## src/rtl/pwm_mixer_pkg.sv

```systemverilog
// Shared defaults and helpers for the encoder-driven PWM mixer.
package pwm_mixer_pkg;

  localparam int DEF_NUM_CH      = 3;
  localparam int DEF_LEVEL_WIDTH = 8;
  localparam int DEF_STEP        = 1;
  localparam int DEF_DEBOUNCE    = 7;
  localparam int DEF_SATURATE    = 1;
  localparam int DEF_INVERT      = 0;
  localparam int DB_CNT_W        = 8;

  // Load-channel select width, never narrower than one bit.
  function automatic int ch_w(input int n);
    return (n > 1) ? $clog2(n) : 1;
  endfunction

endpackage

```

## src/rtl/mixer_channel.sv

```systemverilog
// One encoder channel: synchronise, debounce, detent decode, level register.
module mixer_channel
  import pwm_mixer_pkg::*;
#(
  parameter int LEVEL_WIDTH     = DEF_LEVEL_WIDTH,
  parameter int STEP            = DEF_STEP,
  parameter int DEBOUNCE_CYCLES = DEF_DEBOUNCE,
  parameter int SATURATE        = DEF_SATURATE
) (
  input  logic                   clk,
  input  logic                   reset,
  input  logic                   enc_a_i,
  input  logic                   enc_b_i,
  input  logic                   load_i,
  input  logic [LEVEL_WIDTH-1:0] load_level_i,
  output logic [LEVEL_WIDTH-1:0] level_o
);

  localparam int LW1 = LEVEL_WIDTH + 1;
  localparam logic [LW1-1:0] STEP_V = LW1'(STEP);
  localparam logic [DB_CNT_W-1:0] DB_MAX =
    DB_CNT_W'(DEBOUNCE_CYCLES - 1);

  // Bit 0 carries phase A, bit 1 phase B.
  logic [1:0] meta_q, sync_q;
  logic [1:0] deb_q, deb_d;
  logic [1:0][DB_CNT_W-1:0] cnt_q, cnt_d;
  logic a_prev_q;
  logic [LEVEL_WIDTH-1:0] level_q, level_d;
  logic [LW1-1:0] sum, diff;
  logic rise;

  always_comb begin
    deb_d = deb_q;
    cnt_d = cnt_q;
    for (int k = 0; k < 2; k++) begin
      if (sync_q[k] == deb_q[k]) begin
        cnt_d[k] = '0;
      end else if (cnt_q[k] == DB_MAX) begin
        deb_d[k] = sync_q[k];
        cnt_d[k] = '0;
      end else begin
        cnt_d[k] = cnt_q[k] + 1'b1;
      end
    end
  end

  assign rise = deb_q[0] & ~a_prev_q;
  assign sum  = {1'b0, level_q} + STEP_V;
  assign diff = {1'b0, level_q} - STEP_V;

  // A direct load always wins over a detent on the same edge.
  always_comb begin
    level_d = level_q;
    if (load_i) begin
      level_d = load_level_i;
    end else if (rise && !deb_q[1]) begin
      level_d = (SATURATE != 0 && sum[LEVEL_WIDTH]) ?
        '1 : sum[LEVEL_WIDTH-1:0];
    end else if (rise) begin
      level_d = (SATURATE != 0 && diff[LEVEL_WIDTH]) ?
        '0 : diff[LEVEL_WIDTH-1:0];
    end
  end

  always_ff @(posedge clk or posedge reset) begin
    if (reset) begin
      meta_q   <= '0;
      sync_q   <= '0;
      deb_q    <= '0;
      cnt_q    <= '0;
      a_prev_q <= 1'b0;
      level_q  <= '0;
    end else begin
      meta_q   <= {enc_b_i, enc_a_i};
      sync_q   <= meta_q;
      deb_q    <= deb_d;
      cnt_q    <= cnt_d;
      a_prev_q <= deb_q[0];
      level_q  <= level_d;
    end
  end

  assign level_o = level_q;

endmodule

```

## src/rtl/pwm_mixer.sv

```systemverilog
// Multi-channel rotary-encoder level mixer with shared-counter PWM outputs.
module pwm_mixer
  import pwm_mixer_pkg::*;
#(
  parameter int NUM_CH          = DEF_NUM_CH,
  parameter int LEVEL_WIDTH     = DEF_LEVEL_WIDTH,
  parameter int STEP            = DEF_STEP,
  parameter int DEBOUNCE_CYCLES = DEF_DEBOUNCE,
  parameter int SATURATE        = DEF_SATURATE,
  parameter int INVERT          = DEF_INVERT
) (
  input  logic                          clk,
  input  logic                          reset,
  input  logic [NUM_CH-1:0]             enc_a,
  input  logic [NUM_CH-1:0]             enc_b,
  input  logic                          load_valid,
  input  logic [ch_w(NUM_CH)-1:0]       load_ch,
  input  logic [LEVEL_WIDTH-1:0]        load_level,
  output logic [NUM_CH-1:0]             pwm_out,
  output logic [NUM_CH*LEVEL_WIDTH-1:0] level_out
);

  localparam int CH_W = ch_w(NUM_CH);
  localparam logic INV = (INVERT != 0);

  logic [NUM_CH-1:0][LEVEL_WIDTH-1:0] lvl;
  logic [NUM_CH-1:0] load_hit;
  logic [NUM_CH-1:0] pwm_q, pwm_d;
  logic [LEVEL_WIDTH-1:0] cnt_q;

  for (genvar i = 0; i < NUM_CH; i++) begin : g_ch
    assign load_hit[i] = load_valid && (load_ch == CH_W'(i));

    mixer_channel #(
      .LEVEL_WIDTH    (LEVEL_WIDTH),
      .STEP           (STEP),
      .DEBOUNCE_CYCLES(DEBOUNCE_CYCLES),
      .SATURATE       (SATURATE)
    ) u_ch (
      .clk         (clk),
      .reset       (reset),
      .enc_a_i     (enc_a[i]),
      .enc_b_i     (enc_b[i]),
      .load_i      (load_hit[i]),
      .load_level_i(load_level),
      .level_o     (lvl[i])
    );
  end

  always_comb begin
    pwm_d = '0;
    for (int i = 0; i < NUM_CH; i++) begin
      pwm_d[i] = (cnt_q < lvl[i]) ^ INV;
    end
  end

  always_ff @(posedge clk or posedge reset) begin
    if (reset) begin
      cnt_q <= '0;
      pwm_q <= {NUM_CH{INV}};
    end else begin
      cnt_q <= cnt_q + 1'b1;
      pwm_q <= pwm_d;
    end
  end

  assign pwm_out   = pwm_q;
  assign level_out = lvl;

endmodule

```

## config.mk

```make
export PLATFORM = ihp-sg13g2
export DESIGN_NAME = pwm_mixer
export DESIGN_NICKNAME = d
export VERILOG_FILES = /design/src/rtl/pwm_mixer_pkg.sv /design/src/rtl/mixer_channel.sv /design/src/rtl/pwm_mixer.sv
export SDC_FILE = /design/constraint.sdc
export NUM_CORES = 1
export LEC_CHECK = 0
export BUFFER_PORTS_ARGS = -buffer_cell sg13g2_buf_4
export CAP_MARGIN = 40
export CORE_MARGIN = 24
export CORE_UTILIZATION = 40
export CTS_CLUSTER_SIZE = 6
export DETAILED_ROUTE_END_ITERATION = 8
export GPL_TIMING_DRIVEN = 0
export HOLD_SLACK_MARGIN = 0.02
export REMOVE_ABC_BUFFERS = 1
export SYNTH_ARGS = -nofsm -noshare
export SYNTH_HDL_FRONTEND = slang
export SYNTH_SLANG_ARGS = --single-unit
```

## constraint.sdc

```tcl
create_clock -name clk -period 2.55 [get_ports clk]
set_clock_uncertainty 0.1 [all_clocks]
set_input_delay 0 -clock clk [delete_from_list [all_inputs] [get_ports clk]]
set_output_delay 0 -clock clk [all_outputs]
set_load 0.02 [all_outputs]
```

## ihp-sg13g2_excerpts/config.mk

```make
# Some lines of ihp-sg13g2/config.mk
# The design's config.mk overrides what is set with ?=.
export DONT_USE_CELLS += \
sg13g2_lgcp_1 \
sg13g2_sighold \
sg13g2_slgcp_1 \
sg13g2_dfrbp_2
export MIN_ROUTING_LAYER    ?= Metal2
export MAX_ROUTING_LAYER    ?= Metal5
```

## ihp-sg13g2_excerpts/tech.lef

```lef
# Some lines of ihp-sg13g2/lef/sg13g2_tech.lef
LAYER Metal1
  TYPE ROUTING ;
  DIRECTION HORIZONTAL ;
  PITCH 0.42 ;
  WIDTH 0.16 ;
END Metal1
LAYER Metal2
  TYPE ROUTING ;
  DIRECTION VERTICAL ;
  PITCH 0.48 ;
  WIDTH 0.20 ;
END Metal2
LAYER Metal3
  TYPE ROUTING ;
  DIRECTION HORIZONTAL ;
  PITCH 0.42 ;
  WIDTH 0.20 ;
END Metal3
LAYER Metal4
  TYPE ROUTING ;
  DIRECTION VERTICAL ;
  PITCH 0.48 ;
  WIDTH 0.20 ;
END Metal4
LAYER Metal5
  TYPE ROUTING ;
  DIRECTION HORIZONTAL ;
  PITCH 0.42 ;
  WIDTH 0.20 ;
END Metal5
# Some lines of ihp-sg13g2/lef/sg13g2_stdcell.lef
SITE CoreSite
  CLASS CORE ;
  SIZE 0.48 BY 3.78 ;
END CoreSite
```

## ihp-sg13g2_excerpts/setRC.tcl

```tcl
# Some lines of ihp-sg13g2/setRC.tcl
# kohm/um and pF/um, for estimates until the routed wires are extracted.
set_layer_rc -layer Metal2 -resistance 2.53519E-03 -capacitance 1.69121E-04
set_layer_rc -layer Metal3 -resistance 1.54329E-03 -capacitance 1.82832E-04
set_layer_rc -layer Metal4 -resistance 6.31424E-04 -capacitance 1.66454E-04
set_layer_rc -layer Metal5 -resistance 6.84051E-04 -capacitance 8.57431E-05
set_wire_rc -signal -resistance 2.07259E-03 -capacitance 1.73072E-04
set_wire_rc -clock -resistance 2.48603E-03 -capacitance 1.44812E-04
```

## ihp-sg13g2_excerpts/cells.lib

```liberty
/* Parts of the Liberty data used for synthesis and timing (excerpt, values as in the source). It
   holds, for a selection of cell families, the type with the most instances after synthesis. It
   also covers part of the worst setup path after layout. Delay tables are given for some arcs of
   that path. Everything else is left out. */
/* ihp-sg13g2/lib/sg13g2_stdcell_typ_1p20V_25C.lib */
library (sg13g2_stdcell_typ_1p20V_25C) {
  delay_model : table_lookup;
  capacitive_load_unit (1,pf);
  leakage_power_unit : "1pW";
  time_unit : "1ns";
  voltage_unit : "1V";
  nom_temperature : 25;
  nom_voltage : 1.2;
  operating_conditions (sg13g2_stdcell_typ_1p20V_25C) {
    process : 1;
    temperature : 25;
    voltage : 1.2;
  }
  lu_table_template (TIMING_DELAY_7x7ds1) {
    variable_1 : input_net_transition;
    variable_2 : total_output_net_capacitance;
  }
  cell (sg13g2_dfrbpq_1) {
    area : 48.9888;
    cell_leakage_power : 510.516;
    pin (Q) {
      direction : "output";
      function : "IQ";
      max_capacitance : 0.3;
    }
    pin (CLK) {
      direction : "input";
      capacitance : 0.00276968;
    }
    pin (D) {
      direction : "input";
      capacitance : 0.00141962;
    }
    pin (RESET_B) {
      direction : "input";
      capacitance : 0.00508666;
    }
    ff (IQ,IQN) {
      clear : "RESET_B'";
      clocked_on : "CLK";
      next_state : "D";
    }
  }
  cell (sg13g2_nand2_1) {
    area : 7.2576;
    cell_leakage_power : 81.2456;
    pin (Y) {
      direction : "output";
      function : "!(A*B)";
      max_capacitance : 0.3;
      timing () {
        related_pin : "B";
        timing_sense : negative_unate;
        timing_type : combinational;
        cell_fall (TIMING_DELAY_7x7ds1) {
          index_1 ("0.0186, 0.0966, 0.174, 0.3294, 0.6408, 1.263, 2.5074");
          index_2 ("0.001, 0.0234, 0.039, 0.0648, 0.108, 0.18, 0.3");
          values ( \
            "0.0350609, 0.128175, 0.191859, 0.297118, 0.473446, 0.766725, 1.25585", \
            "0.0596944, 0.16506, 0.229528, 0.335047, 0.5114, 0.805367, 1.2942", \
            "0.0739712, 0.196359, 0.264002, 0.370969, 0.547623, 0.84148, 1.33094", \
            "0.0923331, 0.247586, 0.323694, 0.43819, 0.618674, 0.913244, 1.40263", \
            "0.116725, 0.327295, 0.421046, 0.55329, 0.750662, 1.05624, 1.54838", \
            "0.151386, 0.445147, 0.56843, 0.735453, 0.970356, 1.31214, 1.83084", \
            "0.202186, 0.606791, 0.781096, 1.00635, 1.30755, 1.72415, 2.31785" \
          );
        }
      }
    }
    pin (A) {
      direction : "input";
      capacitance : 0.00288593;
    }
    pin (B) {
      direction : "input";
      capacitance : 0.00297812;
    }
  }
  cell (sg13g2_nor2_1) {
    area : 7.2576;
    cell_leakage_power : 82.9235;
    pin (Y) {
      direction : "output";
      function : "!(A+B)";
      max_capacitance : 0.3;
    }
    pin (A) {
      direction : "input";
      capacitance : 0.00304068;
    }
    pin (B) {
      direction : "input";
      capacitance : 0.00291906;
    }
  }
  cell (sg13g2_nor4_2) {
    area : 21.7728;
    pin (Y) {
      direction : "output";
      function : "!(A+B+C+D)";
      max_capacitance : 0.6;
      timing () {
        related_pin : "C";
        timing_sense : negative_unate;
        timing_type : combinational;
        cell_rise (TIMING_DELAY_7x7ds1) {
          index_1 ("0.0186, 0.0966, 0.174, 0.3294, 0.6408, 1.263, 2.5074");
          index_2 ("0.001, 0.0468, 0.078, 0.1296, 0.216, 0.36, 0.6");
          values ( \
            "0.0914896, 0.366506, 0.550948, 0.855455, 1.36546, 2.2153, 3.6316", \
            "0.115165, 0.392629, 0.577629, 0.883228, 1.39341, 2.24354, 3.6603", \
            "0.13108, 0.416917, 0.602156, 0.908036, 1.41844, 2.26848, 3.6865", \
            "0.153907, 0.466131, 0.653109, 0.959166, 1.47017, 2.32141, 3.73868", \
            "0.184139, 0.555214, 0.753106, 1.06475, 1.57717, 2.42881, 3.84633", \
            "0.230443, 0.693614, 0.92144, 1.25852, 1.78741, 2.64101, 4.05772", \
            "0.308915, 0.898428, 1.17894, 1.57503, 2.16212, 3.05847, 4.48963" \
          );
        }
      }
    }
    pin (A) {
      direction : "input";
      capacitance : 0.00575888;
    }
    pin (B) {
      direction : "input";
      capacitance : 0.00571716;
    }
    pin (C) {
      direction : "input";
      capacitance : 0.00567206;
    }
    pin (D) {
      direction : "input";
      capacitance : 0.00553397;
    }
  }
}
```

== The excerpt's cells in the synthesized netlist ==
Instances and area
  dfrbpq_1: number 104, area of all instances 5094.8 µm²
  nor2_1: number 81, area of all instances 587.9 µm²
  nand2_1: number 51, area of all instances 370.1 µm²
  nor4_2: number 3, area of all instances 65.3 µm²
  other types (30): number 413, area of all instances 4531.9 µm²
  all cells: number 652, area of all instances 10650.1 µm²

== Worst setup path after layout, arc by arc ==
With extracted wires. A load is pins plus wire; the timer also models wire resistance, so a delay can differ from the table's value at that load.
Start of the path
  kind: reg-to-reg
  launch clock arrival: 0.2943 ns
Arcs
  dfrbpq_1: timing arc CLK -> Q, edges rise -> rise, wire delay to the input 0.0000 ns, slew at the input 0.0287 ns, output load 0.0026 pF, cell delay 0.1659 ns
  buf_1: timing arc A -> X, edges rise -> rise, wire delay to the input 0.0000 ns, slew at the input 0.0230 ns, output load 0.0245 pF, cell delay 0.1198 ns
  buf_1: timing arc A -> X, edges rise -> rise, wire delay to the input 0.0004 ns, slew at the input 0.1061 ns, output load 0.0192 pF, cell delay 0.1392 ns
  buf_1: timing arc A -> X, edges rise -> rise, wire delay to the input 0.0001 ns, slew at the input 0.0865 ns, output load 0.0411 pF, cell delay 0.1937 ns
  nand2_1: timing arc A -> Y, edges rise -> fall, wire delay to the input 0.0006 ns, slew at the input 0.1724 ns, output load 0.0191 pF, cell delay 0.1747 ns
  nor4_2: timing arc C -> Y, edges fall -> rise, wire delay to the input 0.0001 ns, slew at the input 0.1467 ns, output load 0.0185 pF, cell delay 0.2336 ns
  xnor2_1: timing arc B -> Y, edges rise -> rise, wire delay to the input 0.0002 ns, slew at the input 0.2177 ns, output load 0.0050 pF, cell delay 0.1426 ns
  nand2_1: timing arc B -> Y, edges rise -> fall, wire delay to the input 0.0000 ns, slew at the input 0.1004 ns, output load 0.0040 pF, cell delay 0.0747 ns
  o21ai_1: timing arc B1 -> Y, edges fall -> rise, wire delay to the input 0.0000 ns, slew at the input 0.0585 ns, output load 0.0044 pF, cell delay 0.0517 ns
  a221oi_1: timing arc B2 -> Y, edges rise -> fall, wire delay to the input 0.0000 ns, slew at the input 0.0862 ns, output load 0.0042 pF, cell delay 0.0903 ns
  a21o_1: timing arc B1 -> X, edges fall -> fall, wire delay to the input 0.0000 ns, slew at the input 0.0875 ns, output load 0.0036 pF, cell delay 0.1263 ns
At the end point
  data arrival time: 1.8084 ns
  data required time: 2.6324 ns
  path slack: 0.8240 ns

==> key figures <==
Logic synthesis
  – Synthesized instance count: between 600 and 700
  – Main synth FF type: dfrbpq_1
  – #FFs+latches synth: 104
  – Yosys Warn Count: 1
  – Seq/Total Area, Yosys: 0.478
  – Synth Area per Inst: 16.3 µm²
  – Syn Std Cell Area: 10700 µm²
  – Cell variety after synth: 34

Critical path
  – Reg2reg setup slack: 0.82 ns
  – Crit Path Max Fanout: 8
  – R2r startpoint: g_ch[2].u_ch.level_o[1]
  – Worst Setup Start Kind: flop
  – Setup crit end: g_ch[2].u_ch.level_o[5]
  – Critical path required time: 2.63 ns
  – R2R depth: 10
  – Crit path launch: g_ch[2].u_ch.level_o[1]
  – WS Path Type: reg2reg
  – Crit. End Element: flop
  – Reg-to-reg endpoint: g_ch[2].u_ch.level_o[5]
  – Worst EP arrival: 1.81 ns

Timing
  – Worst Setup Slack, final: 0.824 ns
  – Max Slew Vio Count: 0
  – Min Tclk post-route: 1.73 ns
  – Worst hold slack: 0.0667 ns
  – Final period util: 0.677
  – Tightest Pin Transition: 0.351 ns
  – Final Setup Violations: 0
  – RSZ-0062 raised after global routing: false
  – Max Freq: just under 600 MHz
  – Final hold vios: 0
  – Max-fanout violation count: 1
  – Worst slew margin: 0.860
  – Total negative slack: 0 ns

Worst hold path
  – Hold_sp: enc_a[2]
  – Hold Crit Class: in2reg

Detailed routing
  – Iter 0 DRT Violations: 536
  – Post-DRT Antenna Nets: 0
  – Final WL: 20.0 mm
  – Drt via density: 6.52
  – DR pass1 iterations: 4
  – DRC errors left: 0
  – Drt wl/cell: approximately 26 µm
  – Via Count: 4968

Power
  – Logic pwr share: 0.281
  – Internal power: 4.25 mW
  – Maximum VDD drop: 8140 µV
  – Sequential Power Share: 0.476
  – Switching part of the total: 0.274
  – Total chip power: 5.86 mW
  – Clock Power Share: 0.243
  – Leakage power: around 920 nW
  – P_sw: 1.61 mW
  – Power Dens Cells: 474 nW/µm²

GRT
  – Global Route Usage Sum: 0.0612
  – First-pass GRT wire length: 32.5 mm
  – Vias in the first global route: just over 5000
  – Largest net degree at the start of global routing: 17
  – Gr ovfl total: 0
  – Antenna violations before repair: 0

Placement
  – DP Wirelength: 15.4 mm
  – Placed cell areas: 11300 µm²
  – Final Wtd Congestion: 0.512
  – Worst slack, placed: 0.836 ns
  – Port buffer count: 45
  – Placed Cells: 718

Cells and area
  – Fillers: 1468
  – Ant diodes: 0
  – Fin nets: approximately 780
  – Final core occ: 0.479
  – Post-Layout Cell Count: 762
  – Design area: between 10000 and 15000 µm²
  – Area grow syn2layout: 16.1%
  – Layout cell share with drive strength beyond 1: 0.0997

Floorplanning
  – Io pins: 46
  – Die Ht: 211 µm
  – Core Box Area: roughly 26000 µm²
  – Initial core utilization: 0.412
  – Chip Width: 211 µm
  – Die area: between 40000 and 50000 µm²
  – Taps Inserted: 0
  – Row count: 42

CTS
  – Clock Latency Late Sink: 0.30 ns
  – Clk slew on worst S/H paths: 0.03 ns
  – TritonCTS clock tree: done
  – Clk root buf: buf_8
  – Max clock buf depth: 2
  – Post-CTS setup buffers: 0
  – Clk sink count: 104
  – H-Tree Level Count: 4
  – CTS buffer count: 17

Status
  – Status: finished, violations left
  – Failing checks: fanout limit

Run
  – Number of max-cap violations: 0
-- power by group through the flow --
stage / sequential [mW] / clock [mW] / combinational, mW
floorplan: 3.00 / 0 / 0.807
global placement: 3.02 / 0 / 1.24
detailed placement: 2.81 / 0 / 1.61
CTS: 2.79 / 1.45 / 1.64
global route: 2.82 / 1.51 / 1.81
finish: 2.79 / 1.43 / 1.65
-- registers in the layout (all words and copies together), names as in the netlist --
name and flops:
g_ch.u_ch.sync_q 6, g_ch.u_ch.deb_q 6, g_ch.u_ch.meta_q 6, cnt_q 8, g_ch.u_ch.cnt_q 48, g_ch.u_ch.a_prev_q 3, g_ch.u_ch.level_o 24, pwm_out 3
-- synthesized netlist by cell type (all sizes together) (6+ instances only) --
cell type / number / area, µm²
nand2: 51 / 370
and2: 7 / 63.5
a21o: 13 / 165
a22oi: 12 / 130
xor2: 26 / 377
nor4: 13 / 174
a21oi: 34 / 314
nor2: 85 / 631
nor3: 22 / 229
a221oi: 18 / 261
dfrbpq: 104 / 5090
o21ai: 45 / 408
nand4: 17 / 185
buf: 41 / 492
mux2: 18 / 327
xnor2: 34 / 494
inv: 42 / 229
and3: 6 / 76.2
nand2b: 14 / 132
nor2b: 15 / 136
nand3: 25 / 227
-- logic make-up after synthesis --
family,after synthesis,synth area share
multiplexers,18,0.0307
XOR/XNOR,60,0.0818
flip-flops,104,0.478
AND/OR/NAND/NOR,265,0.221
AO/OA/AOI/OAI,122,0.120
buffers and inverters,83,0.0676
-- cell type report --
| class | instances | area, µm² | area share |
|---|---|---|---|
| timing repair buffer | 126 | 1410 | 0.114 |
| clock inverter | 8 | 43.5 | 0.00352 |
| clock buffer | 17 | 749 | 0.0606 |
| multi-input combinational | 465 | 4840 | 0.391 |
| inverter | 42 | 229 | 0.0185 |
| sequential | 104 | 5090 | 0.412 |
-- how the worst min path moves through the flow --
| stage | endpoint | slack (ns) | cells past startpoint |
|---|---|---|---|
| floorplan | g_ch[0].u_ch.meta_q[0] | -0.07 | 0 |
| global placement | g_ch[0].u_ch.meta_q[1] | -0.008 | 1 |
| detailed placement | g_ch[2].u_ch.meta_q[0] | -0.008 | 1 |
| CTS | g_ch[0].u_ch.meta_q[1] | 0.04 | 2 |
| global route | g_ch[2].u_ch.meta_q[0] | 0.04 | 2 |
| finish | g_ch[2].u_ch.meta_q[0] | 0.07 | 2 |
-- layer usage --
metal | routed length, µm | GRT usage | vias to the layer above
Metal1 | - | - | 2528
Metal2 | 10700 | 0.159 | 2284
Metal3 | 8420 | 0.0919 | 154
Metal4 | 903 | 0.00137 | 2
Metal5 | 14 | 0 | -
-- worst max-delay path: stages (launching register included) --
cell and delay, ns:
dfrbpq_1 0.17, buf_1 0.12, buf_1 0.14, buf_1 0.19, nand2_1 0.17, nor4_2 0.23
xnor2_1 0.14, nand2_1 0.07, o21ai_1 0.05, a221oi_1 0.09, a21o_1 0.13
-- what timing repair did --
action	CTS	global route
endpoints found under the setup margin	0	0
hold buffers	19	0
gates resized for setup	0	0
endpoints found under the hold margin	30	0
-- cells in the final DEF, fill, tap and decap left out, types with 13 or more instances in the layout --
cell type and n:
o21ai_1 45, a21o_1 13, xnor2_1 34, dlygate4sd3_1 19
a221oi_1 18, buf_16 16, inv_1 50, nor3_1 18
nand4_1 17, a21oi_1 33, mux2_1 18, nand2b_1 13
nor2b_1 15, buf_1 62, nand2_1 51, nor2_1 81
dfrbpq_1 104, xor2_1 26, nand3_1 25, buf_4 45
Power figures use the tool's default switching activity.
